## config.mk

```make
export PLATFORM = asap7
export DESIGN_NAME = delay_loop_monitor
export DESIGN_NICKNAME = d
export VERILOG_FILES = /design/src/rtl/delay_loop_monitor.sv
export SDC_FILE = /design/constraint.sdc
export NUM_CORES = 1
export LEC_CHECK = 0
export BUFFER_PORTS_ARGS = -buffer_cell BUFx2_ASAP7_75t_R
export CELL_PAD_IN_SITES_DETAIL_PLACEMENT = 1
export CELL_PAD_IN_SITES_GLOBAL_PLACEMENT = 2
export CORE_ASPECT_RATIO = 0.5
export CORE_MARGIN = 1.5
export CORE_UTILIZATION = 35
export CORNER = BC
export DETAILED_ROUTE_END_ITERATION = 12
export PLACE_DENSITY_LB_ADDON = 0.1
export SLEW_MARGIN = 40
export SYNTH_ARGS = -nofsm -noshare
export SYNTH_HDL_FRONTEND = slang
export SYNTH_SLANG_ARGS = --single-unit
export TNS_END_PERCENT = 30
```

## constraint.sdc

```tcl
# times in ps, capacitances in fF
create_clock -name CELCLK -period 355 [get_ports CELCLK]
set_input_delay 71 -clock CELCLK [delete_from_list [all_inputs] [get_ports CELCLK]]
set_output_delay 71 -clock CELCLK [all_outputs]
set_load 3 [all_outputs]
```

## src/rtl/delay_loop_monitor.sv

```systemverilog
// rtl/delay_loop_monitor.sv - launch/capture monitor measuring rise and fall delay of a delay cell
`timescale 1ns/1ps
module delay_loop_monitor #(
   parameter int CNT_W       = 8,
   parameter int TIMEOUT     = 200,
   parameter int SYNC_STAGES = 2
) (
   input  logic             CELCLK,
   input  logic             CELRSTN,
   input  logic             CELV,
   input  logic             CELG,
   input  logic             CELSUB,
   input  logic             start,
   input  logic [CNT_W-1:0] lo_lim,
   input  logic [CNT_W-1:0] hi_lim,
   input  logic             ret,
   output logic             launch,
   output logic             busy,
   output logic             done,
   output logic [CNT_W-1:0] rise_cnt,
   output logic [CNT_W-1:0] fall_cnt,
   output logic [1:0]       err,
   output logic             pass
);

   typedef enum logic [2:0] {
      S_IDLE,
      S_SETTLE,
      S_LAUNCH_R,
      S_WAIT_R,
      S_LAUNCH_F,
      S_WAIT_F,
      S_DONE
   } state_t;

   // Last counter value that can still advance; the next step would reach TIMEOUT-1.
   localparam logic [CNT_W-1:0] CNT_PRE  = CNT_W'(TIMEOUT - 2);
   localparam logic [CNT_W-1:0] CNT_LAST = CNT_W'(TIMEOUT - 1);

   localparam logic [1:0] ERR_OK     = 2'd0;
   localparam logic [1:0] ERR_SETTLE = 2'd1;
   localparam logic [1:0] ERR_RISE   = 2'd2;
   localparam logic [1:0] ERR_FALL   = 2'd3;

   state_t                 state_q, state_d;
   logic [CNT_W-1:0]       cnt_q, cnt_d;
   logic                   launch_q, launch_d;
   logic [CNT_W-1:0]       rise_q, rise_d;
   logic [CNT_W-1:0]       fall_q, fall_d;
   logic [1:0]             err_q, err_d;
   logic                   pass_q, pass_d;
   logic [CNT_W-1:0]       lo_q, lo_d;
   logic [CNT_W-1:0]       hi_q, hi_d;
   logic [SYNC_STAGES-1:0] sync_q;
   logic                   rs;
   logic                   win_ok;

   // Supply, ground and substrate pins carry no logic function.
   logic unused_pins;
   assign unused_pins = CELV ^ CELG ^ CELSUB;

   assign rs = sync_q[SYNC_STAGES-1];

   // Synchronise the asynchronous delay-cell return into the clock domain.
   always_ff @(posedge CELCLK or negedge CELRSTN) begin
      if (!CELRSTN) begin
         sync_q <= '0;
      end else begin
         sync_q <= {sync_q[SYNC_STAGES-2:0], ret};
      end
   end

   // Window check on the values being written as the measurement completes.
   assign win_ok = (err_d == ERR_OK) &&
                   (lo_q <= rise_d) && (rise_d <= hi_q) &&
                   (lo_q <= fall_d) && (fall_d <= hi_q);

   // Next-state and result logic for the launch/capture sequence.
   always_comb begin
      state_d  = state_q;
      cnt_d    = cnt_q;
      launch_d = launch_q;
      rise_d   = rise_q;
      fall_d   = fall_q;
      err_d    = err_q;
      pass_d   = pass_q;
      lo_d     = lo_q;
      hi_d     = hi_q;
      case (state_q)
         S_IDLE: begin
            if (start) begin
               lo_d    = lo_lim;
               hi_d    = hi_lim;
               cnt_d   = '0;
               rise_d  = '0;
               fall_d  = '0;
               err_d   = ERR_OK;
               pass_d  = 1'b0;
               state_d = S_SETTLE;
            end
         end
         S_SETTLE: begin
            launch_d = 1'b0;
            if (!rs) begin
               state_d = S_LAUNCH_R;
            end else if (cnt_q >= CNT_PRE) begin
               cnt_d   = CNT_LAST;
               err_d   = ERR_SETTLE;
               state_d = S_DONE;
            end else begin
               cnt_d = cnt_q + 1'b1;
            end
         end
         S_LAUNCH_R: begin
            launch_d = 1'b1;
            cnt_d    = '0;
            state_d  = S_WAIT_R;
         end
         S_WAIT_R: begin
            if (rs) begin
               rise_d  = cnt_q;
               state_d = S_LAUNCH_F;
            end else if (cnt_q >= CNT_PRE) begin
               cnt_d   = CNT_LAST;
               rise_d  = CNT_LAST;
               err_d   = ERR_RISE;
               state_d = S_DONE;
            end else begin
               cnt_d = cnt_q + 1'b1;
            end
         end
         S_LAUNCH_F: begin
            launch_d = 1'b0;
            cnt_d    = '0;
            state_d  = S_WAIT_F;
         end
         S_WAIT_F: begin
            if (!rs) begin
               fall_d  = cnt_q;
               state_d = S_DONE;
            end else if (cnt_q >= CNT_PRE) begin
               cnt_d   = CNT_LAST;
               fall_d  = CNT_LAST;
               err_d   = ERR_FALL;
               state_d = S_DONE;
            end else begin
               cnt_d = cnt_q + 1'b1;
            end
         end
         S_DONE: begin
            state_d = S_IDLE;
         end
         default: begin
            state_d = S_IDLE;
         end
      endcase
      // Entering DONE always parks the launch low and settles the verdict.
      if ((state_d == S_DONE) && (state_q != S_DONE)) begin
         launch_d = 1'b0;
         pass_d   = win_ok;
      end
   end

   // State, counter and result registers.
   always_ff @(posedge CELCLK or negedge CELRSTN) begin
      if (!CELRSTN) begin
         state_q  <= S_IDLE;
         cnt_q    <= '0;
         launch_q <= 1'b0;
         rise_q   <= '0;
         fall_q   <= '0;
         err_q    <= ERR_OK;
         pass_q   <= 1'b0;
         lo_q     <= '0;
         hi_q     <= '0;
      end else begin
         state_q  <= state_d;
         cnt_q    <= cnt_d;
         launch_q <= launch_d;
         rise_q   <= rise_d;
         fall_q   <= fall_d;
         err_q    <= err_d;
         pass_q   <= pass_d;
         lo_q     <= lo_d;
         hi_q     <= hi_d;
      end
   end

   assign launch   = launch_q;
   assign busy     = (state_q != S_IDLE) && (state_q != S_DONE);
   assign done     = (state_q == S_DONE);
   assign rise_cnt = rise_q;
   assign fall_cnt = fall_q;
   assign err      = err_q;
   assign pass     = pass_q;

endmodule

```

# [After elaboration in Yosys (flattened, before gate mapping)]
# Index checks and enable logic that the tools add are counted.
[word_totals] register_bits=49 input_bits=23 output_inout_bits=22 elab_cells=78
[op_classes] addsub=1 order_cmp=5 eq_ne=11 mux=32 n_reduce_logical=19
[op_table] cell="8-bit two-way mux" n=10
[op_table] cell="8-bit <= comparator" n=4
[op_table] cell="8-bit one-hot mux with 2 select lines" n=2
[op_table] cell="8-bit one-hot mux with 4 select lines" n=1
[op_table] cell="3-bit one-hot mux with 6 select lines" n=1
[op_table] cell="3-bit two-way mux" n=5
[op_table] cell="2-bit two-way mux" n=7
[op_table] cell="3-bit == test (second input constant)" n=4
[op_table] cell="8-bit by 1-bit adder with 8-bit output (second input constant)" n=1
[op_table] cell="8-bit greater-or-equal comparator (second input constant)" n=1
[op_table] cell="2-bit one-hot mux with 4 select lines" n=1
[op_table] cell="3-bit by 2-bit == test with 1-bit output (second input constant)" n=2
[op_table] cell="1-bit logical AND" n=6
[op_table] cell="3-bit nonzero test" n=2
[op_table] cell="2-bit OR reduction" n=3
[op_table] cell="1-bit two-way mux" n=4
[op_table] cell="2-bit inequality test (second input constant)" n=2
[op_table] cell="2-bit AND reduction" n=2
[op_table] cell="4-bit AND reduction" n=1
[op_table] cell="2-bit nonzero test" n=2
[op_table] cell="4-bit nonzero test" n=1
[op_table] cell="3-bit by 1-bit == test with 1-bit output (second input constant)" n=1
[op_table] cell="3-bit logical NOT" n=1
[op_table] cell="3-bit inequality test (second input constant)" n=1
[op_table] cell="3 further kinds" n=3

# [Longest topological paths before layout]
# Gate-level depths: netlist (run 1).
[depth] word_depth=10 depth_mapped=13 ltp_nobuf=10

# [Worst setup path after synthesis (run 1)]
# Ideal clock, no wire load.
[synth_timing] path_kind="register to register" start="register cnt_q[6]" end="register pass_q, in the netlist pass" setup_ps=15.3 arrival_time_ps=282.1 t_required_ps=339.7 setup_slack_ps=57.6 stages_incl_launch_ff=12 path_buffers=2 period_less_slack_ps=297.4 path_cell_list="DFFASRHQNx1 > OA21x2 > OR4x1 > OR2x2 > BUFx6f > AOI221x1 > BUFx2 > XOR2x2 > OA211x2 > OA211x2 > OA221x2 > AOI211x1"
[synth_between] elab_chain_len=10 elab_cells_between_ends=34 classes_between="order compare: 5; eq/ne: 1; mux: 19; reduce/logical: 9"
[synth_rtl] item="from (decl)" line="46" rtl="logic [CNT_W-1:0] cnt_q, cnt_d;"
[synth_rtl] item="from (signal assigned)" line="178" rtl="cnt_q <= cnt_d;"
[synth_rtl] item="8-bit greater-or-equal comparator (*)" line="123" rtl="end else if (cnt_q >= CNT_PRE) begin"
[synth_rtl] item="8-bit two-way mux (*)" line="123"
[synth_rtl] item="8-bit two-way mux (*)" line="120" rtl="if (rs) begin"
[synth_rtl] item="8-bit one-hot mux with 2 select lines (*)" line="89" rtl="case (state_q)"
[synth_rtl] item="named net rise_d[7]" line="48" rtl="logic [CNT_W-1:0] rise_q, rise_d;"
[synth_rtl] item="8-bit <= comparator" line="75" rtl="(lo_q <= rise_d) && (rise_d <= hi_q) &&"
[synth_rtl] item="1-bit logical AND" line="74" rtl="assign win_ok = (err_d == ERR_OK) &&"
[synth_rtl] item="1-bit logical AND (*) (2 in a row)" line="75"
[synth_rtl] item="1-bit logical AND (*)" line="76" rtl="(lo_q <= fall_d) && (fall_d <= hi_q);"
[synth_rtl] item="1-bit two-way mux (*)" line="158" rtl="if ((state_d == S_DONE) && (state_q != S_DONE)) begin"
[synth_rtl] item="to (signal assigned)" line="183" rtl="pass_q <= pass_d;"
[synth_rtl] item="to (decl)" line="51" rtl="logic pass_q, pass_d;"
# The timed path passes the listed nets; every way through them passes the cells marked *.
# A chain may end at the register's enable or synchronous reset.

# [Worst setup path in the final report (run 1)]
[layout_timing] start="register state_q[1]" end="register pass_q, in the netlist pass"
[layout_between] elab_chain_len=8 elab_cells_between_ends=31 classes_between="order compare: 4; eq/ne: 7; mux: 10; reduce/logical: 10"
[layout_rtl] item="from (decl)" line="45" rtl="state_t state_q, state_d;"
[layout_rtl] item="from (signal assigned)" line="177" rtl="state_q <= state_d;"
[layout_rtl] item="3-bit by 2-bit == test with 1-bit output or 3-bit logical NOT (tied branches)" line="89"
[layout_rtl] item="8-bit one-hot mux with 2 select lines (*)" line="89"
[layout_rtl] item="named net rise_d[1]" line="48"
[layout_rtl] item="8-bit <= comparator" line="75"
[layout_rtl] item="1-bit logical AND" line="74"
[layout_rtl] item="1-bit logical AND (*) (2 in a row)" line="75"
[layout_rtl] item="1-bit logical AND (*)" line="76"
[layout_rtl] item="1-bit two-way mux (*)" line="158"
# Marks and branches as above.

==> flow_summary.json, run 1 <==
{
  "async_flop_share_pct": 100,
  "m3_usage_pct": 11.6,
  "dp_hpwl_um": 968,
  "hold_viol": 0,
  "skew_ps": 3.43,
  "place_inst": 503,
  "critPathLaunch": "state_q[1]",
  "grt.busiest_layer": "M2",
  "ant_nets": 0,
  "cts_max_path_buffers": 2,
  "synth_comb_area_leader": "compound AO/OA/AOI/OAI gates",
  "cts-root-buf": "BUFx4",
  "relSlewSlack_pct": 46.1,
  "ctsResizeCount": 0,
  "nets": 473,
  "rows": 30,
  "grt_usage_pct": 6.68,
  "insertion_delay_ps": 45,
  "post-route-drc-count": 0,
  "firstDrtPassIters": 4,
  "synthDistinctLibCells": 41,
  "postCtsSetupBuffers": 0,
  "grt_pass1_wl_um": 1930,
  "period_share_pct": 94.1,
  "layoutNonFillerInstCount": 511,
  "fillCellCount": 872,
  "endpoint_kind": "register",
  "max-vdd-ir-drop_v": 0.00343,
  "outcome": "finished clean",
  "drv_cap": 0,
  "cellLeakagePower_nw": 30.9,
  "pin_count": 45,
  "cp-start-kind": "register",
  "synth-seq-cells": 49,
  "setup_tns_ps": 0,
  "rrSetupSlack_ps": 21,
  "setup_viol": 0,
  "cp_data_required_time_ps": 387,
  "synthFlopType": "DFFASRHQNx1",
  "hold_class": "in -> reg",
  "ctsHoldBuffers": 0,
  "synth_cells": 362,
  "yosys.area_share.simple_pct": 18.5,
  "area_growth_pct": 14.2,
  "crit_type": "reg -> reg",
  "die_h_um": 11.5,
  "grt_max_degree": 50,
  "vias_per_cell": 7.46,
  "synth_compound_area_share_pct": 26.4,
  "multi_input_area_um2": 28.0,
  "cts-htree-levels": 2,
  "grt_pass1_vias": 3521,
  "final_cell_mix": "DFFASRHQNx1, TIEHIx1, INVx1, BUFx2, AO21x1",
  "core_area_um2": 137,
  "max_clock_freq_mhz": 2990,
  "yosys.area_share.adder_pct": 2.88,
  "port_buffers": 41,
  "powerDensity_nw_per_um2": 21700,
  "path_max_fanout": 13,
  "global_route.usage.m2_pct": 18.0,
  "avgSynthCellArea_um2": 0.139,
  "die_area_um2": 229,
  "gr-usage-m4_pct": 2.14,
  "final_layout_size_suffix_gt1_share_pct": 35.5,
  "timing.rr.end": "pass",
  "routed_wl_um": 1250,
  "cts_made_buffers": 5,
  "drv_slew": 0,
  "drtIter0Drc": 125,
  "synth_xor_xnor_area_share_pct": 7.99,
  "regToRegStartpoint": "state_q[1]",
  "diodes": 0,
  "cts_tree": "built",
  "seq_area_frac_synth_pct": 37.0,
  "rsz0062_at_grt": "false",
  "regArea_um2": 18.6,
  "max_slew.worst_pin.slew_ps": 172,
  "syn-cell-area_um2": 50.2,
  "cts.sinks": 49,
  "start_util_pct": 36.6,
  "period_needed_ps": 334,
  "r2r_cells": 10,
  "wl_per_cell_um": 2.45,
  "grt_remaining_overflow": 0,
  "clkTransAtPathRegs_ps": 22,
  "critical_path_arrival_ps": 366,
  "critPathCapture": "pass",
  "gp_congestion": 0.545,
  "fp.dieW_um": 19.9,
  "ys_warn_count": 1,
  "via_count": 3813
}
[state kept, by name (all words and copies together) (netlist names)]
| name | cells |
|---|---|
| hi_q | 8 |
| cnt_q | 8 |
| err | 2 |
| lo_q | 8 |
| state_q | 3 |
| fall_cnt | 8 |
| sync_q | 2 |
| pass | 1 |
| launch | 1 |
| rise_cnt | 8 |
[where the power goes]
group,internal [mW],switching (mW),leakage (nW)
sequential,0.262,0.108,5.33
combinational,0.407,0.351,25.0
clock,0.0413,0.0739,0.554
[cell usage after synthesis (all sizes together), types with 4 or more instances]
| master | n | share of area (%) |
|---|---|---|
| AND2 | 15 | 2.6 |
| AND3 | 9 | 1.8 |
| AND4 | 4 | 0.81 |
| AND5 | 4 | 0.93 |
| AO21 | 41 | 7.1 |
| AO221 | 5 | 1.5 |
| AO32 | 7 | 1.6 |
| AOI221 | 4 | 1.6 |
| BUF | 19 | 3.1 |
| DFFASRHQN | 49 | 37 |
| INV | 46 | 4.0 |
| MAJ | 11 | 2.9 |
| NAND2 | 19 | 3.3 |
| NOR2 | 14 | 2.4 |
| OA21 | 17 | 3.5 |
| OA211 | 9 | 2.1 |
| OAI21 | 7 | 1.6 |
| OAI22 | 5 | 1.5 |
| OR2 | 12 | 2.1 |
| OR3 | 13 | 2.3 |
| OR4 | 5 | 1.0 |
| XNOR2 | 20 | 6.4 |
| XOR2 | 5 | 1.6 |
[cell type report]
| cell class | instances | area share, % |
|---|---|---|
| multi-input combinational | 247 | 48.8 |
| sequential | 49 | 32.4 |
| timing repair buffer | 52 | 7.10 |
| tie | 49 | 3.74 |
| inverter | 46 | 3.54 |
| tap | 60 | 3.05 |
| clock buffer | 6 | 1.02 |
| clock inverter | 2 | 0.305 |
[kinds of logic (layout without fill, tap and decap cells)]
logic type / Yosys count / count (layout)
AOI/OAI and AO/OA: 112 / 112
xor gates and xnor gates: 25 / 25
adders and majority gates: 11 / 11
buffers and inverters: 65 / 106
DFF: 49 / 49
other: 1 / 49
and+or+nand+nor: 99 / 99
[worst min path at each step]
stage | startpoint | endpoint | slack, ps | cells past startpoint
2_1_floorplan | sync_q[0] | sync_q[1] | 31 | 1
5_1_grt | ret | sync_q[0] | 22 | 1
4_1_cts | ret | sync_q[0] | 22 | 1
3_5_place_dp | sync_q[0] | sync_q[1] | 32 | 1
3_3_place_gp | sync_q[0] | sync_q[1] | 33 | 1
6_report | ret | sync_q[0] | 23 | 1
[critical path, stage by stage, from the launching register on]
cell and delay, ps:
DFFASRHQNx1 76, INVx2 35, AND3x1 44, AO21x1 20, AO21x1 17, INVx1 17
MAJx2 26, MAJx2 19, OA211x2 23, OA221x2 28, AOI211x1 10
[per-layer routing]
metal | up-vias | routed length [µm]
M7 | - | 0
M6 | 0 | 0
M5 | 0 | 23
M4 | 28 | 85
M3 | 165 | 536
M2 | 2232 | 606
M1 | 1388 | -
[per-stage QoR]
step	util [%]	setup slack, ps	total power, mW	hold slack (ps)	instance area, µm²
after floorplan	-	57.6	1.02	30.8	52.3
after global placement	41.3	31.8	1.13	32.5	56.5
after detailed placement	41.3	29.2	1.13	32.2	56.5
after CTS	41.8	25.9	1.25	22.3	57.3
after global routing	41.8	13.5	1.29	21.6	57.3
final	41.8	21.0	1.24	23.4	57.3
No activity file was read; power rests on OpenSTA's default activity.
==> inputs of run 2 (changes only) <==
--- a/config.mk
+++ b/config.mk
@@ -5,6 +5,7 @@
 export SDC_FILE = /design/constraint.sdc
 export NUM_CORES = 1
 export LEC_CHECK = 0
+export ABC_AREA = 1
 export BUFFER_PORTS_ARGS = -buffer_cell BUFx2_ASAP7_75t_R
 export CELL_PAD_IN_SITES_DETAIL_PLACEMENT = 1
 export CELL_PAD_IN_SITES_GLOBAL_PLACEMENT = 2
==> constraint.sdc (replaced) <==
# times in ps, capacitances in fF
create_clock -name CELCLK -period 370 [get_ports CELCLK]
set_input_delay 74 -clock CELCLK [delete_from_list [all_inputs] [get_ports CELCLK]]
set_output_delay 74 -clock CELCLK [all_outputs]
set_load 3 [all_outputs]
==> run 2 against run 1 <==
Against the previous run:
- worst setup slack better by 28 ps
- wire length is 17% higher
- highest routed layer unchanged
- synthesized area rose by 19%
- sequential share of layout area shrank 4.9 points
==> flow_summary.json, run 2 <==
{
  "wl_m3_um": 597,
  "final_layout_size_suffix_gt1_share_pct": 20.4,
  "die_h_um": 12.2,
  "area_growth_pct": 12.9,
  "max_slew.worst_pin.slew_ps": 98.4,
  "crit_type": "reg -> reg",
  "firstDrtPassIters": 2,
  "gp_congestion": 0.566,
  "place_inst": 624,
  "setup_viol": 0,
  "cts_made_buffers": 5,
  "routed_wl_um": 1460,
  "wl_m4_um": 70,
  "nets": 590,
  "ctsResizeCount": 0,
  "relSlewSlack_pct": 69.2,
  "path_max_fanout": 8,
  "rows": 33,
  "outcome": "finished clean",
  "hold_slack_ps": 24.8,
  "ctsHoldBuffers": 0,
  "vias_per_cell": 6.81,
  "power_mw": 1.36,
  "ant_nets": 0,
  "die_area_um2": 263,
  "post_dp_cell_area_um2": 65.8,
  "pre_cts_ws_ps": 51.1,
  "yosysTopAreaCellShare_pct": 31.1,
  "wl_m2_um": 769,
  "cts.sinks": 49,
  "cts-htree-levels": 2,
  "dp_hpwl_um": 1190,
  "hold_viol": 0,
  "period_needed_ps": 321,
  "period_share_pct": 86.6,
  "syn-cell-area_um2": 59.7,
  "layoutNonFillerInstCount": 634,
  "yosysMostFrequentCell": "INVx1",
  "setup_ws_ps": 49.4,
  "p_int_mw": 0.653,
  "max-vdd-ir-drop_v": 0.00334,
  "cts_max_path_buffers": 2,
  "fin_util_pct": 41.1,
  "netlist_top_cells_area": "DFFASRHQNx1, OAI21x1, NAND2x1, AOI21x1, INVx1",
  "grt_pass1_wl_um": 2230,
  "clkTransAtPathRegs_ps": 23,
  "powerDensity_nw_per_um2": 20200,
  "async_flop_share_pct": 100,
  "wl_per_cell_um": 2.30,
  "pin_count": 45,
  "rsz0062_at_grt": "false",
  "avgSynthCellArea_um2": 0.125,
  "final_cell_mix": "INVx1, NAND2x1, OAI21x1, DFFASRHQNx1, TIEHIx1",
  "port_buffers": 41,
  "final_common_cell": "INVx1",
  "yosysTopAreaCell": "DFFASRHQNx1",
  "synth-seq-cells": 49,
  "synth_common_cells": "INVx1, NAND2x1, OAI21x1",
  "postCtsSetupBuffers": 0,
  "drv_slew": 0,
  "ys_warn_count": 1,
  "design_area_um2": 67.4,
  "cts_tree": "built",
  "hold_class": "in -> reg",
  "regArea_um2": 18.6,
  "synthDistinctLibCells": 35,
  "synthFlopType": "DFFASRHQNx1",
  "diodes": 0,
  "power_frac_seq_pct": 23.9,
  "power.net_switching_mw": 0.706,
  "endpoint_kind": "register",
  "grt_usage_pct": 6.92,
  "via_count": 4317,
  "swShare_pct": 51.9,
  "start_util_pct": 36.4,
  "grt_max_degree": 50,
  "insertion_delay_ps": 47,
  "core_area_um2": 164,
  "drtIter0Drc": 48,
  "cts-root-buf": "BUFx4",
  "max_clock_freq_mhz": 3120,
  "setup_tns_ps": 0,
  "drv_cap": 0,
  "grt_remaining_overflow": 0,
  "multi_input_area_um2": 35.5,
  "cp_data_required_time_ps": 403,
  "p_clk_share_pct": 10.6,
  "post-route-drc-count": 0,
  "fillCellCount": 1079,
  "cp-start-kind": "register",
  "synth_cells": 479,
  "seq_area_frac_synth_pct": 31.1,
  "fp.dieW_um": 21.5,
  "combPwrFrac_pct": 65.4,
  "grt_pass1_vias": 3912,
  "cellLeakagePower_nw": 36.4,
  "skew_ps": 3.75,
  "critical_path_arrival_ps": 353
}
==> run 2: path summary, 6_finish.rpt <==
path                       cells past startpoint       start  slack (ps)        end
min in group asynchronous                      1     CELRSTN          32    hi_q[0]
setup / recovery                              12  state_q[0]          49       pass
max in group asynchronous                      3     CELRSTN         263   cnt_q[5]
setup reg to reg                              12  state_q[0]          49       pass
hold reg to reg                                1   sync_q[0]          33  sync_q[1]
hold / removal                                 1         ret          25  sync_q[0]
==> run 2: cell type report <==
type | instances | area share [%]
inverter | 87 | 6.10
timing repair buffer | 49 | 5.95
tie | 49 | 3.18
sequential | 49 | 27.6
tap | 66 | 2.86
clock buffer | 8 | 1.62
multi-input combinational | 326 | 52.7
==> run 2: per-layer routing <==
metal  up-vias  global-route usage, %  part of all wire (%)
M7           -                      0                     0
M6           0                      0                     0
M5           0                   1.11                   1.6
M4          33                   1.94                   4.8
M3         138                   11.5                    41
M2        2494                   19.3                    53
M1        1652                      -                     -
==> run 2: worst max-delay path, cell delays in order, from the launching register on <==
cell and delay, ps:
DFFASRHQNx1 76, NOR2x2 29, NAND2x2 25, OAI21x1 40, OAI21x1 22, NAND2x2 15
XOR2x2 29, NOR2x2 12, NAND3x2 16, OAI21x1 9, NAND2x1 10, NAND2x1 8
OAI21x1 9
==> run 2: cell families after synthesis <==
| logic type | after synthesis | share of synthesized area, % |
|---|---|---|
| flip-flops | 49 | 31.1 |
| XOR/XNOR | 15 | 4.03 |
| other | 1 | 0.0733 |
| AO/OA/AOI/OAI | 133 | 25.0 |
| buffers and inverters | 103 | 9.26 |
| adder cells (fa/ha/maj) | 2 | 0.440 |
| AND/OR/NAND/NOR | 176 | 30.1 |
==> run 2: power by group through the flow <==
stage	Sequential [mW]	Clock, mW	Combinational (mW)
2_1_floorplan	0.290	0	0.827
3_3_place_gp	0.331	0	0.888
3_5_place_dp	0.332	0	0.893
4_1_cts	0.326	0.148	0.895
5_1_grt	0.332	0.152	0.936
6_report	0.325	0.145	0.889
==> inputs of run 3 (changes only) <==
--- a/config.mk
+++ b/config.mk
@@ -11,7 +11,7 @@
 export CELL_PAD_IN_SITES_GLOBAL_PLACEMENT = 2
 export CORE_ASPECT_RATIO = 0.5
 export CORE_MARGIN = 1.5
-export CORE_UTILIZATION = 35
+export CORE_UTILIZATION = 39
 export CORNER = BC
 export DETAILED_ROUTE_END_ITERATION = 12
 export PLACE_DENSITY_LB_ADDON = 0.1
==> run 3 against run 2 <==
Against the previous run:
- worst hold slack lost 1.0 ps
- non-clock buffer count is the same
- total power fell by 2.7%
- global-route usage is 0.35 points higher
- fmax is 0.77% lower
- combinational power about the same
- clock power decreased by 23%
- die area is 8.3% lower
- register-to-register slack lost 2 ps
- sequential share of layout area increased by 0.16 points
- final area decreased by 0.58%
- largest cell class unchanged
==> flow_summary.json, run 3 (synthesis gave the netlist of run 2 again) <==
{
  "outcome": "finished clean",
  "via_count": 4302,
  "drv_cap": 0,
  "final_cell_mix": "INVx1, NAND2x1, OAI21x1, DFFASRHQNx1, TIEHIx1",
  "rrSetupSlack_ps": 47,
  "setup_viol": 0,
  "hold_start": "ret",
  "max_slew.worst_pin.slew_ps": 87.8,
  "setup_tns_ps": 0,
  "grt_max_degree": 50,
  "cts-root-buf": "BUFx4",
  "whs_path_depth": 1,
  "gp_congestion": 0.554,
  "ctsResizeCount": 0,
  "critPathLaunch": "state_q[0]",
  "ant_nets": 0,
  "start_util_pct": 40.9,
  "insertion_delay_ps": 46,
  "cellLeakagePower_nw": 36.1,
  "relSlewSlack_pct": 72.5,
  "timing.rr.end": "pass",
  "cts-htree-levels": 2,
  "hold_viol": 0,
  "crit_slowest_cell": "DFFASRHQNx1",
  "rows": 31,
  "wl_m4_um": 82,
  "cts_max_path_buffers": 2,
  "pin_count": 45,
  "core_area_um2": 146,
  "dp_hpwl_um": 1140,
  "cts_tree": "built",
  "routed_wl_um": 1400,
  "drtIter0Drc": 86,
  "wl_m3_um": 577,
  "critPathTopFamily": "simple AND/OR/NAND/NOR gates",
  "vias_per_cell": 6.83,
  "drv_slew": 0,
  "path_max_fanout": 8,
  "wl_m2_um": 713,
  "endpoint_kind": "register",
  "period_needed_ps": 323,
  "wl_per_cell_um": 2.22,
  "cp_slowest_stage_delay_ps": 75,
  "cp_data_required_time_ps": 402,
  "grt_pass1_wl_um": 2160,
  "power_mw": 1.32,
  "max_clock_freq_mhz": 3100,
  "hold_end": "sync_q[0]",
  "grt_remaining_overflow": 0,
  "grt_usage_pct": 7.27,
  "area_growth_pct": 12.3,
  "path_cells": "NOR2x2 -> NAND2x2 -> OAI21x1 -> OAI21x1 -> NAND2x2 -> XOR2x2 -> NOR2x2 -> NAND3x1 -> OAI21x1 -> NAND2x1 -> NAND2x1 -> OAI21x1",
  "r2r_cells": 12,
  "die_h_um": 11.7,
  "max-vdd-ir-drop_v": 0.00327,
  "post-route-drc-count": 0,
  "skew_ps": 5.05,
  "crit_type": "reg -> reg",
  "clkTransAtPathRegs_ps": 25,
  "rsz0062_at_grt": "false",
  "path_common_cell": "OAI21x1",
  "firstDrtPassIters": 2,
  "final_common_cell": "INVx1",
  "cp_num_cells": 12,
  "critical_path_arrival_ps": 355,
  "regToRegStartpoint": "state_q[0]",
  "die_area_um2": 241,
  "nets": 590,
  "period_share_pct": 87.3,
  "final_layout_size_suffix_gt1_share_pct": 20.4,
  "postCtsSetupBuffers": 0,
  "diodes": 0,
  "powerDensity_nw_per_um2": 19700,
  "grt_pass1_vias": 3982,
  "critical_path_buf_inv_count": 0,
  "port_buffers": 41,
  "ctsHoldBuffers": 0,
  "cts_made_buffers": 5,
  "cp-start-kind": "register",
  "cts.sinks": 49,
  "fillCellCount": 1012,
  "hold_class": "in -> reg",
  "fp.dieW_um": 20.5
}
run 3: metal layers:
| metal | vias up | global-route usage, % | part of all wire (%) |
|---|---|---|---|
| M1 | 1652 | - | - |
| M2 | 2480 | 19.9 | 51 |
| M3 | 140 | 12.4 | 41 |
| M4 | 30 | 2.08 | 5.9 |
| M5 | 0 | 1.07 | 1.8 |
| M6 | 0 | 0 | 0 |
| M7 | - | 0 | 0 |
run 3: layout make-up:
| cell class | instances | area (µm²) | share of cell area (%) |
|---|---|---|---|
| Tie cell | 49 | 2.14 | 3.20 |
| Sequential cell | 49 | 18.6 | 27.7 |
| Inverter | 87 | 4.11 | 6.14 |
| Tap cell | 62 | 1.81 | 2.70 |
| Clock buffer | 8 | 0.729 | 1.09 |
| Timing Repair Buffer | 49 | 4.10 | 6.12 |
| Multi-Input combinational cell | 326 | 35.5 | 53.0 |
run 3: stage by stage:
step	worst slack [ps]	utilization (%)	cells	instance area [µm²]	hold slack (ps)
after floorplan	81.8	-	527	61.8	30.8
after global placement	53.8	45.0	620	65.7	31.1
after detailed placement	53.0	45.0	620	65.7	31.3
after CTS	49.0	45.5	628	66.4	24.3
after global routing	35.0	45.9	630	67.0	22.8
final	46.9	45.9	630	67.0	23.8
run 3: worst max-delay path by stage:
stage               endpoint  slack [ps]
finish                  pass          47
detailed placement      pass          53
CTS                     pass          49
global placement        pass          54
global route            pass          35
floorplan               pass          82
run 3: power breakdown:
part / leakage [nW] / internal, mW / switching [mW]
clock: 0.511 / 0.0431 / 0.0683
combinational: 30.3 / 0.339 / 0.548
sequential: 5.24 / 0.240 / 0.0836
